### src/rtl/aux_bin2bcd_pkg.sv
// Shared definitions for the binary-to-BCD converter: FSM encodings,
// the overflow display nibble and a counter-width helper.
package aux_bin2bcd_pkg;

    typedef enum logic [1:0] {
        AUX_B2B_IDLE   = 2'd0,
        AUX_B2B_CONV   = 2'd1,
        AUX_B2B_FINISH = 2'd2
    } b2b_state_e;

    localparam logic [3:0] AUX_B2B_OVF_NIBBLE = 4'hE;

    // Bits needed to count 0..n-1, never less than one.
    function automatic int cnt_width(input int n);
        return (n > 1) ? $clog2(n) : 1;
    endfunction

endpackage

### src/rtl/aux_bin2bcd_if.sv
// Request/result bundle between a producer and the binary-to-BCD converter.
interface aux_bin2bcd_if #(
    parameter int InBits = 27,
    parameter int Digits = 8
);
    logic                start;
    logic [InBits-1:0]   bin;
    logic                busy;
    logic                done;
    logic [4*Digits-1:0] bcd;
    logic                ovf;

    modport master (output start, bin, input busy, done, bcd, ovf);
    modport slave  (input start, bin, output busy, done, bcd, ovf);
endinterface

### src/rtl/aux_bcd_adj3.sv
// Combinational double-dabble digit corrector: digits of 5 or more get +3.
module aux_bcd_adj3 (
    input  logic [3:0] raw,
    output logic [3:0] adj
);
    assign adj = (raw >= 4'd5) ? raw + 4'd3 : raw;
endmodule

### src/rtl/aux_bin2bcd.sv
// Sequential shift-add-3 binary-to-BCD converter, one input bit per clock.
// Results are held in output registers that only change on the finishing edge.
module aux_bin2bcd
    import aux_bin2bcd_pkg::*;
#(
    parameter int         InBits    = 27,
    parameter int         Digits    = 8,
    parameter logic [3:0] OvfNibble = AUX_B2B_OVF_NIBBLE
) (
    input  logic         clk,
    input  logic         rst_n,
    aux_bin2bcd_if.slave io
);
    localparam int              CntW    = cnt_width(InBits);
    localparam int              BcdW    = 4 * Digits;
    localparam logic [CntW-1:0] LastCnt = CntW'(InBits - 1);

    b2b_state_e        state_reg, state_next;
    logic [InBits-1:0] shift_reg;
    logic [BcdW-1:0]   scratch_reg;
    logic [BcdW-1:0]   scratch_adj;
    logic              sticky_reg;
    logic [CntW-1:0]   cnt_reg;
    logic [BcdW-1:0]   bcd_reg;
    logic              ovf_reg;
    logic              done_reg;

    // Per-digit correction; digits never carry into each other.
    generate
        for (genvar gi = 0; gi < Digits; gi++) begin : g_adj
            aux_bcd_adj3 u_adj (
                .raw (scratch_reg[4*gi +: 4]),
                .adj (scratch_adj[4*gi +: 4])
            );
        end
    endgenerate

    always_comb begin
        state_next = state_reg;
        unique case (state_reg)
            AUX_B2B_IDLE:   if (io.start) state_next = AUX_B2B_CONV;
            AUX_B2B_CONV:   if (cnt_reg == LastCnt) state_next = AUX_B2B_FINISH;
            AUX_B2B_FINISH: state_next = AUX_B2B_IDLE;
            default:        state_next = AUX_B2B_IDLE;
        endcase
    end

    always_ff @(posedge clk or negedge rst_n) begin
        if (!rst_n) begin
            state_reg   <= AUX_B2B_IDLE;
            shift_reg   <= '0;
            scratch_reg <= '0;
            sticky_reg  <= 1'b0;
            cnt_reg     <= '0;
            bcd_reg     <= '0;
            ovf_reg     <= 1'b0;
            done_reg    <= 1'b0;
        end else begin
            state_reg <= state_next;
            done_reg  <= 1'b0;
            case (state_reg)
                AUX_B2B_IDLE: begin
                    if (io.start) begin
                        shift_reg   <= io.bin;
                        scratch_reg <= '0;
                        sticky_reg  <= 1'b0;
                        cnt_reg     <= '0;
                    end
                end
                AUX_B2B_CONV: begin
                    // Whatever falls off the top digit means the value exceeds the display.
                    scratch_reg <= {scratch_adj[BcdW-2:0], shift_reg[InBits-1]};
                    shift_reg   <= shift_reg << 1;
                    sticky_reg  <= sticky_reg | scratch_adj[BcdW-1];
                    cnt_reg     <= cnt_reg + CntW'(1);
                end
                AUX_B2B_FINISH: begin
                    ovf_reg  <= sticky_reg;
                    bcd_reg  <= sticky_reg ? {Digits{OvfNibble}} : scratch_reg;
                    done_reg <= 1'b1;
                end
                default: ;
            endcase
        end
    end

    assign io.busy = (state_reg != AUX_B2B_IDLE);
    assign io.done = done_reg;
    assign io.bcd  = bcd_reg;
    assign io.ovf  = ovf_reg;

endmodule

### src/flat_wrapper.sv
// flat-port wrapper written by rule: the top's interface ports become plain ports
module aux_bin2bcd_flat import aux_bin2bcd_pkg::*;
#(
    parameter int         InBits    = 27,
    parameter int         Digits    = 8,
    parameter logic [3:0] OvfNibble = AUX_B2B_OVF_NIBBLE
)
  (clk, rst_n, io_start, io_bin, io_busy, io_done, io_bcd, io_ovf);
  aux_bin2bcd_if #(.InBits(InBits), .Digits(Digits)) io_i ();
  input  logic clk;
  input  logic rst_n;
  input wire logic [$bits(io_i.start)-1:0] io_start;
  input wire logic [$bits(io_i.bin)-1:0] io_bin;
  output wire logic [$bits(io_i.busy)-1:0] io_busy;
  output wire logic [$bits(io_i.done)-1:0] io_done;
  output wire logic [$bits(io_i.bcd)-1:0] io_bcd;
  output wire logic [$bits(io_i.ovf)-1:0] io_ovf;
  assign io_i.start = io_start;
  assign io_i.bin = io_bin;
  assign io_busy = io_i.busy;
  assign io_done = io_i.done;
  assign io_bcd = io_i.bcd;
  assign io_ovf = io_i.ovf;
  aux_bin2bcd #(.InBits(InBits), .Digits(Digits), .OvfNibble(OvfNibble)) u_core (.clk(clk), .rst_n(rst_n), .io(io_i));
endmodule
### config.mk
export PLATFORM = ihp-sg13g2
export DESIGN_NAME = aux_bin2bcd_flat
export DESIGN_NICKNAME = d
export VERILOG_FILES = /design/src/rtl/aux_bin2bcd_pkg.sv /design/src/rtl/aux_bin2bcd_if.sv /design/src/rtl/aux_bcd_adj3.sv /design/src/rtl/aux_bin2bcd.sv /design/src/flat_wrapper.sv
export SDC_FILE = /design/constraint.sdc
export NUM_CORES = 1
export LEC_CHECK = 0
export ABC_AREA = 1
export BUFFER_PORTS_ARGS = -buffer_cell sg13g2_buf_2
export CAP_MARGIN = 40
export CORE_ASPECT_RATIO = 0.9
export CORE_MARGIN = 30
export CORE_UTILIZATION = 40
export DETAILED_ROUTE_END_ITERATION = 16
export PLACE_DENSITY_LB_ADDON = 0.05
export SETUP_SLACK_MARGIN = 0.05
export SLEW_MARGIN = 40
export SYNTH_ARGS = -nofsm -noshare
export SYNTH_HDL_FRONTEND = slang
export SYNTH_HIERARCHICAL = 1
export SYNTH_SLANG_ARGS = --single-unit
### constraint.sdc
create_clock -name clk -period 0.95 [get_ports clk]
set_input_delay 0.1425 -clock clk [delete_from_list [all_inputs] [get_ports clk]]
set_output_delay 0.1425 -clock clk [all_outputs]
set_load 0.01 [all_outputs]
* Yosys cells after proc, flatten, opt, wreduce, memory -nomap -nowiden
Index checks and enable logic that the tools add are counted.
** Cells by class
- $add $sub $neg :: 9
- Mux-type cells :: 21
- Equal/unequal tests :: 5
- Magnitude comparators :: 8
- Reduce and logical (&&, ||, !) cells :: 5
- Bitwise gates (word level) :: 1
** Operator list (count)
- $mux W32 :: 2
- $pmux W32 S2 :: 1
- $pmux W27 S2 :: 1
- $add A4 B2 Y4 const B :: 8
- $ge A4 B3 Y1 const B :: 8
- $mux W4 :: 8
- $mux W27 :: 1
- $pmux W5 S2 :: 1
- $add A5 B1 Y5 const B :: 1
- $eq A5 B5 Y1 const B :: 1
- $mux W5 :: 1
- $mux W2 :: 2
- $pmux W2 S2 :: 1
- $reduce_and A2 Y1 :: 2
- $reduce_bool A2 Y1 :: 2
- $eq A2 B1 Y1 const B :: 1
- $eq A2 B2 Y1 const B :: 1
- $logic_not A2 Y1 :: 1
- $mux W1 :: 2
- $ne A2 B1 Y1 const B :: 1
- $ne A2 B2 Y1 const B :: 1
- $pmux W1 S2 :: 1
- $or A1 B1 Y1 :: 1
** Word-level totals
- Register bits :: 101
- Input port bits :: 30

* Longest topological paths before layout
Gate-level depths: netlist of the first run.
- Word-level depth :: 4
- Mapped depth :: 9

* Modules after synthesis
Netlist of the first run, hierarchy kept.
** By module, submodules not included
- aux_bin2bcd :: times used 1, area an instance 7596.0 µm², seq. area each 4947.9 µm², cells an instance 434
- aux_bcd_adj3 :: times used 8, area an instance 134.3 µm², seq. area each 0.0 µm², cells an instance 14

* Least setup slack after synthesis of the first run
No wires, ideal clock.
- Path type :: register to register
- Start :: register u_core.state_reg[0]
- End :: register u_core.bcd_reg[10] (netlist: u_core/io.bcd[10])
- Stages on the path, launching flop included :: 6
- Path slack :: 0.160 ns
- Arrival :: 0.662 ns
- Library setup time :: 0.128 ns
- Data required time :: 0.822 ns
- Path through :: dfrbpq_1 inv_2 nand2_2 nor2_2 buf_8 a22oi_1
** Between the ends
- Word-level cells in the longest chain between the ends :: 1
** Ends and longest elaborated chain
- start: declaration :: line aux_bin2bcd.sv:18 : b2b_state_e state_reg, state_next;
- start signal: assignment :: line aux_bin2bcd.sv:59 : state_reg <= state_next;
- $eq A2 B2 Y1 :: line aux_bin2bcd.sv:61 : case (state_reg)
- end signal: assignment :: line aux_bin2bcd.sv:79 : bcd_reg <= sticky_reg ? {Digits{OvfNibble}} : scratch_reg;
- end: declaration :: line aux_bin2bcd.sv:24 : logic [BcdW-1:0] bcd_reg;
No other way between the ends.
A chain may end at the register's enable or synchronous reset.

* Final worst setup path of the first run
- Start :: register u_core.state_reg[0]
- End :: register u_core.shift_reg[21]
** Between the ends
- Word-level cells in the longest chain between the ends :: 3
- Elaborated cells between the ends (all ways) :: 6
- Classes of those cells :: 2 x eq/ne; 1 x mux; 3 x reduce/logical
** Ends and longest elaborated chain
- $eq A2 B1 Y1 / $logic_not A2 Y1 (equally long branches) :: line aux_bin2bcd.sv:61
- $reduce_bool A2 Y1 (no source line) / $ne A2 B2 Y1 (equally long branches)
- $reduce_and A2 Y1 (no source line)
- end signal: assignment :: line aux_bin2bcd.sv:64 : shift_reg <= io.bin;
- end signal: assignment :: line aux_bin2bcd.sv:73 : shift_reg <= shift_reg << 1;
- end: declaration :: line aux_bin2bcd.sv:19 : logic [InBits-1:0] shift_reg;
Several ways; a longest one is shown, not always the timed one.

==> metrics.csv, run 1 <==
metric;value;unit
power_switching;0.00468;W
hp-class;input port to register;
first_iter_violations;135;
ys_seq_area_frac;0.571;
p_per_area;1610;nW/µm²
netSwitchingFraction;0.266;
place_area;9840;µm²
syn_nets;576;
metal3_length;7.45;mm
syn-cell-area;8670;µm²
synth-seq-cells;101;
syn_to_final_growth;25.5;%
initial_core_util;0.412;
yosys-top-cells-area;dfrbpq_1 57%, nand2_1 8.0%, a21oi_1 7.0%;
max_freq;1.16;GHz
crit_type;register to register;
via_per_inst;5.51;
synth_ff_type;dfrbpq_1;
outcome;finished with violations;
combinationalPowerShare;0.296;
drt-pass1-iter-count;4;
final_hold_viol_count;0;
grt_pass1_vias;4147;
violations;max-fanout violations;
cts_hold_buffers;0;
internal-power;0.0129;W
power;0.0176;W
metal2Wirelength;8.75;mm
n_fill_cell;1220;
reg2reg_depth;7;
grt_usage;0.0533;
synth_warnings;12;
vdd_drop_max;93800;µV
clk_path_buf_depth;2;
portBuffers;64;
die_y;200;µm
drc;0;
dr_wl_metal4;55;µm
synthCells;546;
finClkSkew;6.24;ps
clock-root-buffer;buf_8;
drv_fanout;1;
drv_slew;0;
rsz0062_at_grt;yes;
yosysMostFrequentCell;dfrbpq_1;
seqCellArea;4950;µm²
crit_fanout;8;
finalSetupTns;0;ps
wl_per_cell;24.0;µm
tap_cells;0;
routed_wl;16.3;mm
critical_path_arrival;1040;ps
core_area;21000;µm²
clkTransAtPathRegs;30;ps
multiInputGateArea;2980;µm²
cts_buffers;17;
grt_max_degree;17;
slew_headroom;0.930;
min_period;861;ps
antenna-diode-count;0;
synth_top_area_frac;0.571;
tightest_slew;177;ps
syn_area_per_cell;15.9;µm²
power_frac_clock;0.218;
whs_path_depth;3;
rows;36;
ios;65;
critical_path.startpoint_type;register;
finalCritPeriodShare;0.906;
netlist_top_cells_count;101 x dfrbpq_1, 95 x nand2_1, 73 x inv_1;
drive_gt1_frac;0.276;
synth_cell_types;19;
cts_htree_levels;4;
die_x;215;µm
antenna_found_initial;0;
final_area;10900;µm²
cts_sinks;101;
pwr-share-seq;0.486;
gp_congestion;0.496;
leakage;707;nW
grt_pass1_wl;26.2;mm
required;1130;ps
final_util;0.518;
ant_nets;0;
die_area;43000;µm²
setup_viol;0;
end_kind;register;
cap_violations;0;
hpwlAfterDp;12.3;mm
cts_tree;done;
yosysTopAreaCell;dfrbpq_1;
vias;3736;
clk_latency;300;ps
gr-total-overflow;0;
fin_nets;699;
[power by group through the flow]
stage          logic, W  registers [W]  clock network (W)
5_1_grt         0.00591        0.00868            0.00408
3_5_place_dp    0.00487        0.00858                  0
4_1_cts         0.00489        0.00854            0.00391
2_1_floorplan   0.00335        0.00845                  0
3_3_place_gp    0.00477        0.00856                  0
6_report        0.00520        0.00854            0.00383
[area by class of cell]
class	instances	area share
clock buffer	17	0.0688
clock inverter	11	0.00550
inverter	91	0.0528
multi-input combinational	329	0.274
sequential	101	0.455
timing repair buffer	129	0.144
[critical path: stages, from the launching register on]
cell and delay [ps]:
dfrbpq_2 200, inv_4 40, nor2_2 110, buf_8 110, buf_8 80, buf_8 80
nand2_1 50, a21oi_1 70
[worst paths after layout]
kind                                     start              endpoint  slack [ps]
max                        u_core/state_reg[0]  u_core/shift_reg[21]          90
min                                  io_bin[0]   u_core/shift_reg[0]          30
max reg2reg                u_core/state_reg[0]  u_core/shift_reg[21]          90
min reg2reg                  u_core/io.bcd[16]     u_core/io.bcd[16]         290
max in group asynchronous                rst_n     u_core/io.bcd[12]         480
min in group asynchronous                rst_n     u_core/cnt_reg[4]         130
[cells by family (layout without fill, tap and decap cells)]
kind of cell | count (synthesis) | count (layout) | share of synthesized area
xor gates and xnor gates | 16 | 16 | 0.0268
and+or+nand+nor | 178 | 178 | 0.165
DFF | 101 | 101 | 0.571
buffers and inverters | 116 | 248 | 0.0912
AOI/OAI and AO/OA | 135 | 135 | 0.146
[routing by layer]
layer | vias up | GRT usage | share of wire
Metal3 | 12 | 0.0915 | 0.46
Metal5 | - | 0 | 0
Metal1 | 2072 | - | -
Metal2 | 1652 | 0.125 | 0.54
Metal4 | 0 | 0 | 0.0034
[metrics by stage]
stage                     hold slack (ps)  instances  setup WS (ps)
after global routing                 8.99        678           18.2
after global placement                272        645           41.2
after detailed placement              275        645           22.3
after floorplan                       240        546            160
final                                27.4        678           88.9
after CTS                            5.96        673           24.0
[cell usage in the layout (no fill, tap or decap)]
| cell | n |
|---|---|
| o21ai_1 | 44 |
| buf_16 | 17 |
| dfrbpq_1 | 98 |
| xnor2_1 | 16 |
| buf_2 | 78 |
| buf_8 | 26 |
| a21oi_2 | 5 |
| nand2_1 | 90 |
| nor2_1 | 33 |
| nand3_1 | 10 |
| nand4_1 | 2 |
| nand2_2 | 30 |
| a22oi_1 | 24 |
| inv_2 | 8 |
| nor2_2 | 2 |
| inv_4 | 12 |
| buf_1 | 19 |
| dfrbpq_2 | 3 |
| nor2b_1 | 10 |
| inv_1 | 82 |
| buf_4 | 6 |
| a21oi_1 | 62 |
| nor3_1 | 1 |
[timing repair]
item                       4_1_cts  5_1_grt
pin swaps                        0        3
setup endpoints to repair       15       80
gates resized for setup          3       30
setup buffers                    0        5
Power figures use the tool's default switching activity.
==> run 2: changes to the inputs <==
Settings changed: CORE_MARGIN 30 to unset, CORE_UTILIZATION 40 to 57, CTS_CLUSTER_DIAMETER set to 30.
==> run 2 against run 1 <==
Net effect:
- worst hold slack lost 17 ps
- fmax hardly changed
- routed wire length fell by 8.7%
- sequential share of layout area grew 1.4 points
- first-iteration DRC count grew 21%
- combinational power fell by 6.3%
- largest cell class unchanged
- via count is 3.7% higher
- the run still ends with max-fanout violations unresolved
- clock power fell by 39%
- sequential power is essentially flat
- core utilization increased by 20 points
- largest power group unchanged
==> metrics.csv, run 2 (synthesis results as in run 1) <==
metric;value;unit
hp-class;input port to register;
reg2reg_from;u_core/state_reg[1];
worst_path_dominant_cell_family;buffers and inverters;
drv_slew;0;
violations;max-fanout violations;
max_freq;1.16;GHz
grt_pass1_wl;24.4;mm
cts_htree_levels;4;
required;1150;ps
drc;0;
hold_end;u_core/shift_reg[26];
leakage;333;nW
critical_path.startpoint_type;register;
holdCritStartpoint;io_bin[26];
clk_path_buf_depth;2;
cap_violations;0;
final_cells;699;
min_period;861;ps
cts_tree;done;
dp_slack;-25.5;ps
hold_slack;10.7;ps
clk_latency;340;ps
r2r_slack;90;ps
routed_wl;14.8;mm
metal2Wirelength;8.12;mm
gp_congestion;0.504;
die_area;25100;µm²
reg2reg_depth;7;
ios;65;
outcome;finished with violations;
end_kind;register;
initial_core_util;0.590;
core_area;14700;µm²
tap_cells;0;
wl_per_cell;21.2;µm
place_area;9740;µm²
final_hold_viol_count;0;
whs_path_depth;3;
syn_to_final_growth;21.8;%
final_cell_mix;99 x dfrbpq_1, 94 x nand2_1, 87 x buf_2, 82 x inv_1, 64 x a21oi_1;
die_y;152;µm
antenna-diode-count;0;
cpPeakStageDelay;200;ps
fin_nets;720;
via_per_inst;5.55;
first_iter_violations;163;
gr-total-overflow;0;
vias;3876;
tightest_slew;191;ps
drv_fanout;1;
ant_nets;0;
cts_sinks;101;
portBuffers;64;
finalCritPeriodShare;0.907;
highest_layer;Metal4;
hpwlAfterDp;11.2;mm
setup_slack;88.6;ps
rows;30;
dr_wl_metal4;165;µm
cts_buffers;17;
final_area;10600;µm²
p_per_area;1490;nW/µm²
rr_endpoint;u_core/io.bcd[12];
grt_usage;0.0829;
critical_path_arrival;1070;ps
slew_headroom;0.924;
startpoint;u_core/state_reg[1];
finClkSkew;4.23;ps
rsz0062_at_grt;yes;
drt-pass1-iter-count;5;
grt_max_degree;17;
crit_type;register to register;
vdd_drop_max;16400;µV
metal3_length;6.56;mm
crit_fanout;8;
crit_chain;buf_1, nand2_2, buf_4, buf_8, buf_1, nand2_1, o21ai_1;
cp_common_cell;buf_1;
timing.critical_path.buf_inv;4;
antenna_found_initial;0;
drive_gt1_frac;0.259;
layout_commonest_cell;dfrbpq_1;
dp_cells;649;
die_x;165;µm
grt_pass1_vias;4079;
setup_viol;0;
cp_slowest_cell;dfrbpq_2;
clock-root-buffer;buf_4;
clkTransAtPathRegs;40;ps
[run 2: cell types whose count changed in the layout (fill, tap and decap cells not counted), sizes merged]
cell | previous run | this run
buf | 146 | 155
dlygate4sd3 | 0 | 12
[run 2: repair_timing]
item	CTS	global route
cloned	0	0
endpoints found under the setup margin	37	59
hold endpoints to repair	8	4
resized for setup	9	19
pin swaps	0	2
setup buffers	1	10
hold buffers	8	4
[run 2: final cells by class]
| cell class | instances | area [µm²] |
|---|---|---|
| Sequential cell | 101 | 4950 |
| Inverter | 91 | 568 |
| Timing Repair Buffer | 150 | 1640 |
| Clock inverter | 11 | 59.9 |
| Multi-Input combinational cell | 329 | 2960 |
| Clock buffer | 17 | 392 |
| Fill cell | 682 | 4130 |
[run 2: power by group]
| group | switching [W] | internal (W) |
|---|---|---|
| clock network | 0.00104 | 0.00131 |
| logic | 0.00272 | 0.00215 |
| registers | 0.000686 | 0.00785 |
| total | 0.00445 | 0.0113 |
[run 2: routing by layer]
metal | track usage | up-vias
Metal3 | 0.138 | 38
Metal2 | 0.198 | 1720
Metal5 | 0 | -
Metal1 | - | 2118
Metal4 | 0 | 0
[run 2: through the flow]
step / util / TNS [ps] / power [W]
floorplan: - / 0 / 0.0118
global placement: 0.663 / 0 / 0.0130
detailed placement: 0.663 / -164 / 0.0132
CTS: 0.704 / 0 / 0.0156
global route: 0.719 / 0 / 0.0168
finish: 0.719 / 0 / 0.0158
[run 2: worst min-delay path, delay by kind of cell]
kind                   cells  cell delay (ps)
AOI/OAI and AO/OA          2              110
buffers and inverters      1               60
[run 2: how the worst max path moves through the flow]
stage | endpoint | cells past startpoint
CTS | u_core/shift_reg[21] | 6
floorplan | u_core/io.bcd[10] | 5
finish | u_core/io.bcd[12] | 7
global route | u_core/shift_reg[3] | 6
global placement | u_core/shift_reg[11] | 6
detailed placement | u_core/shift_reg[9] | 6
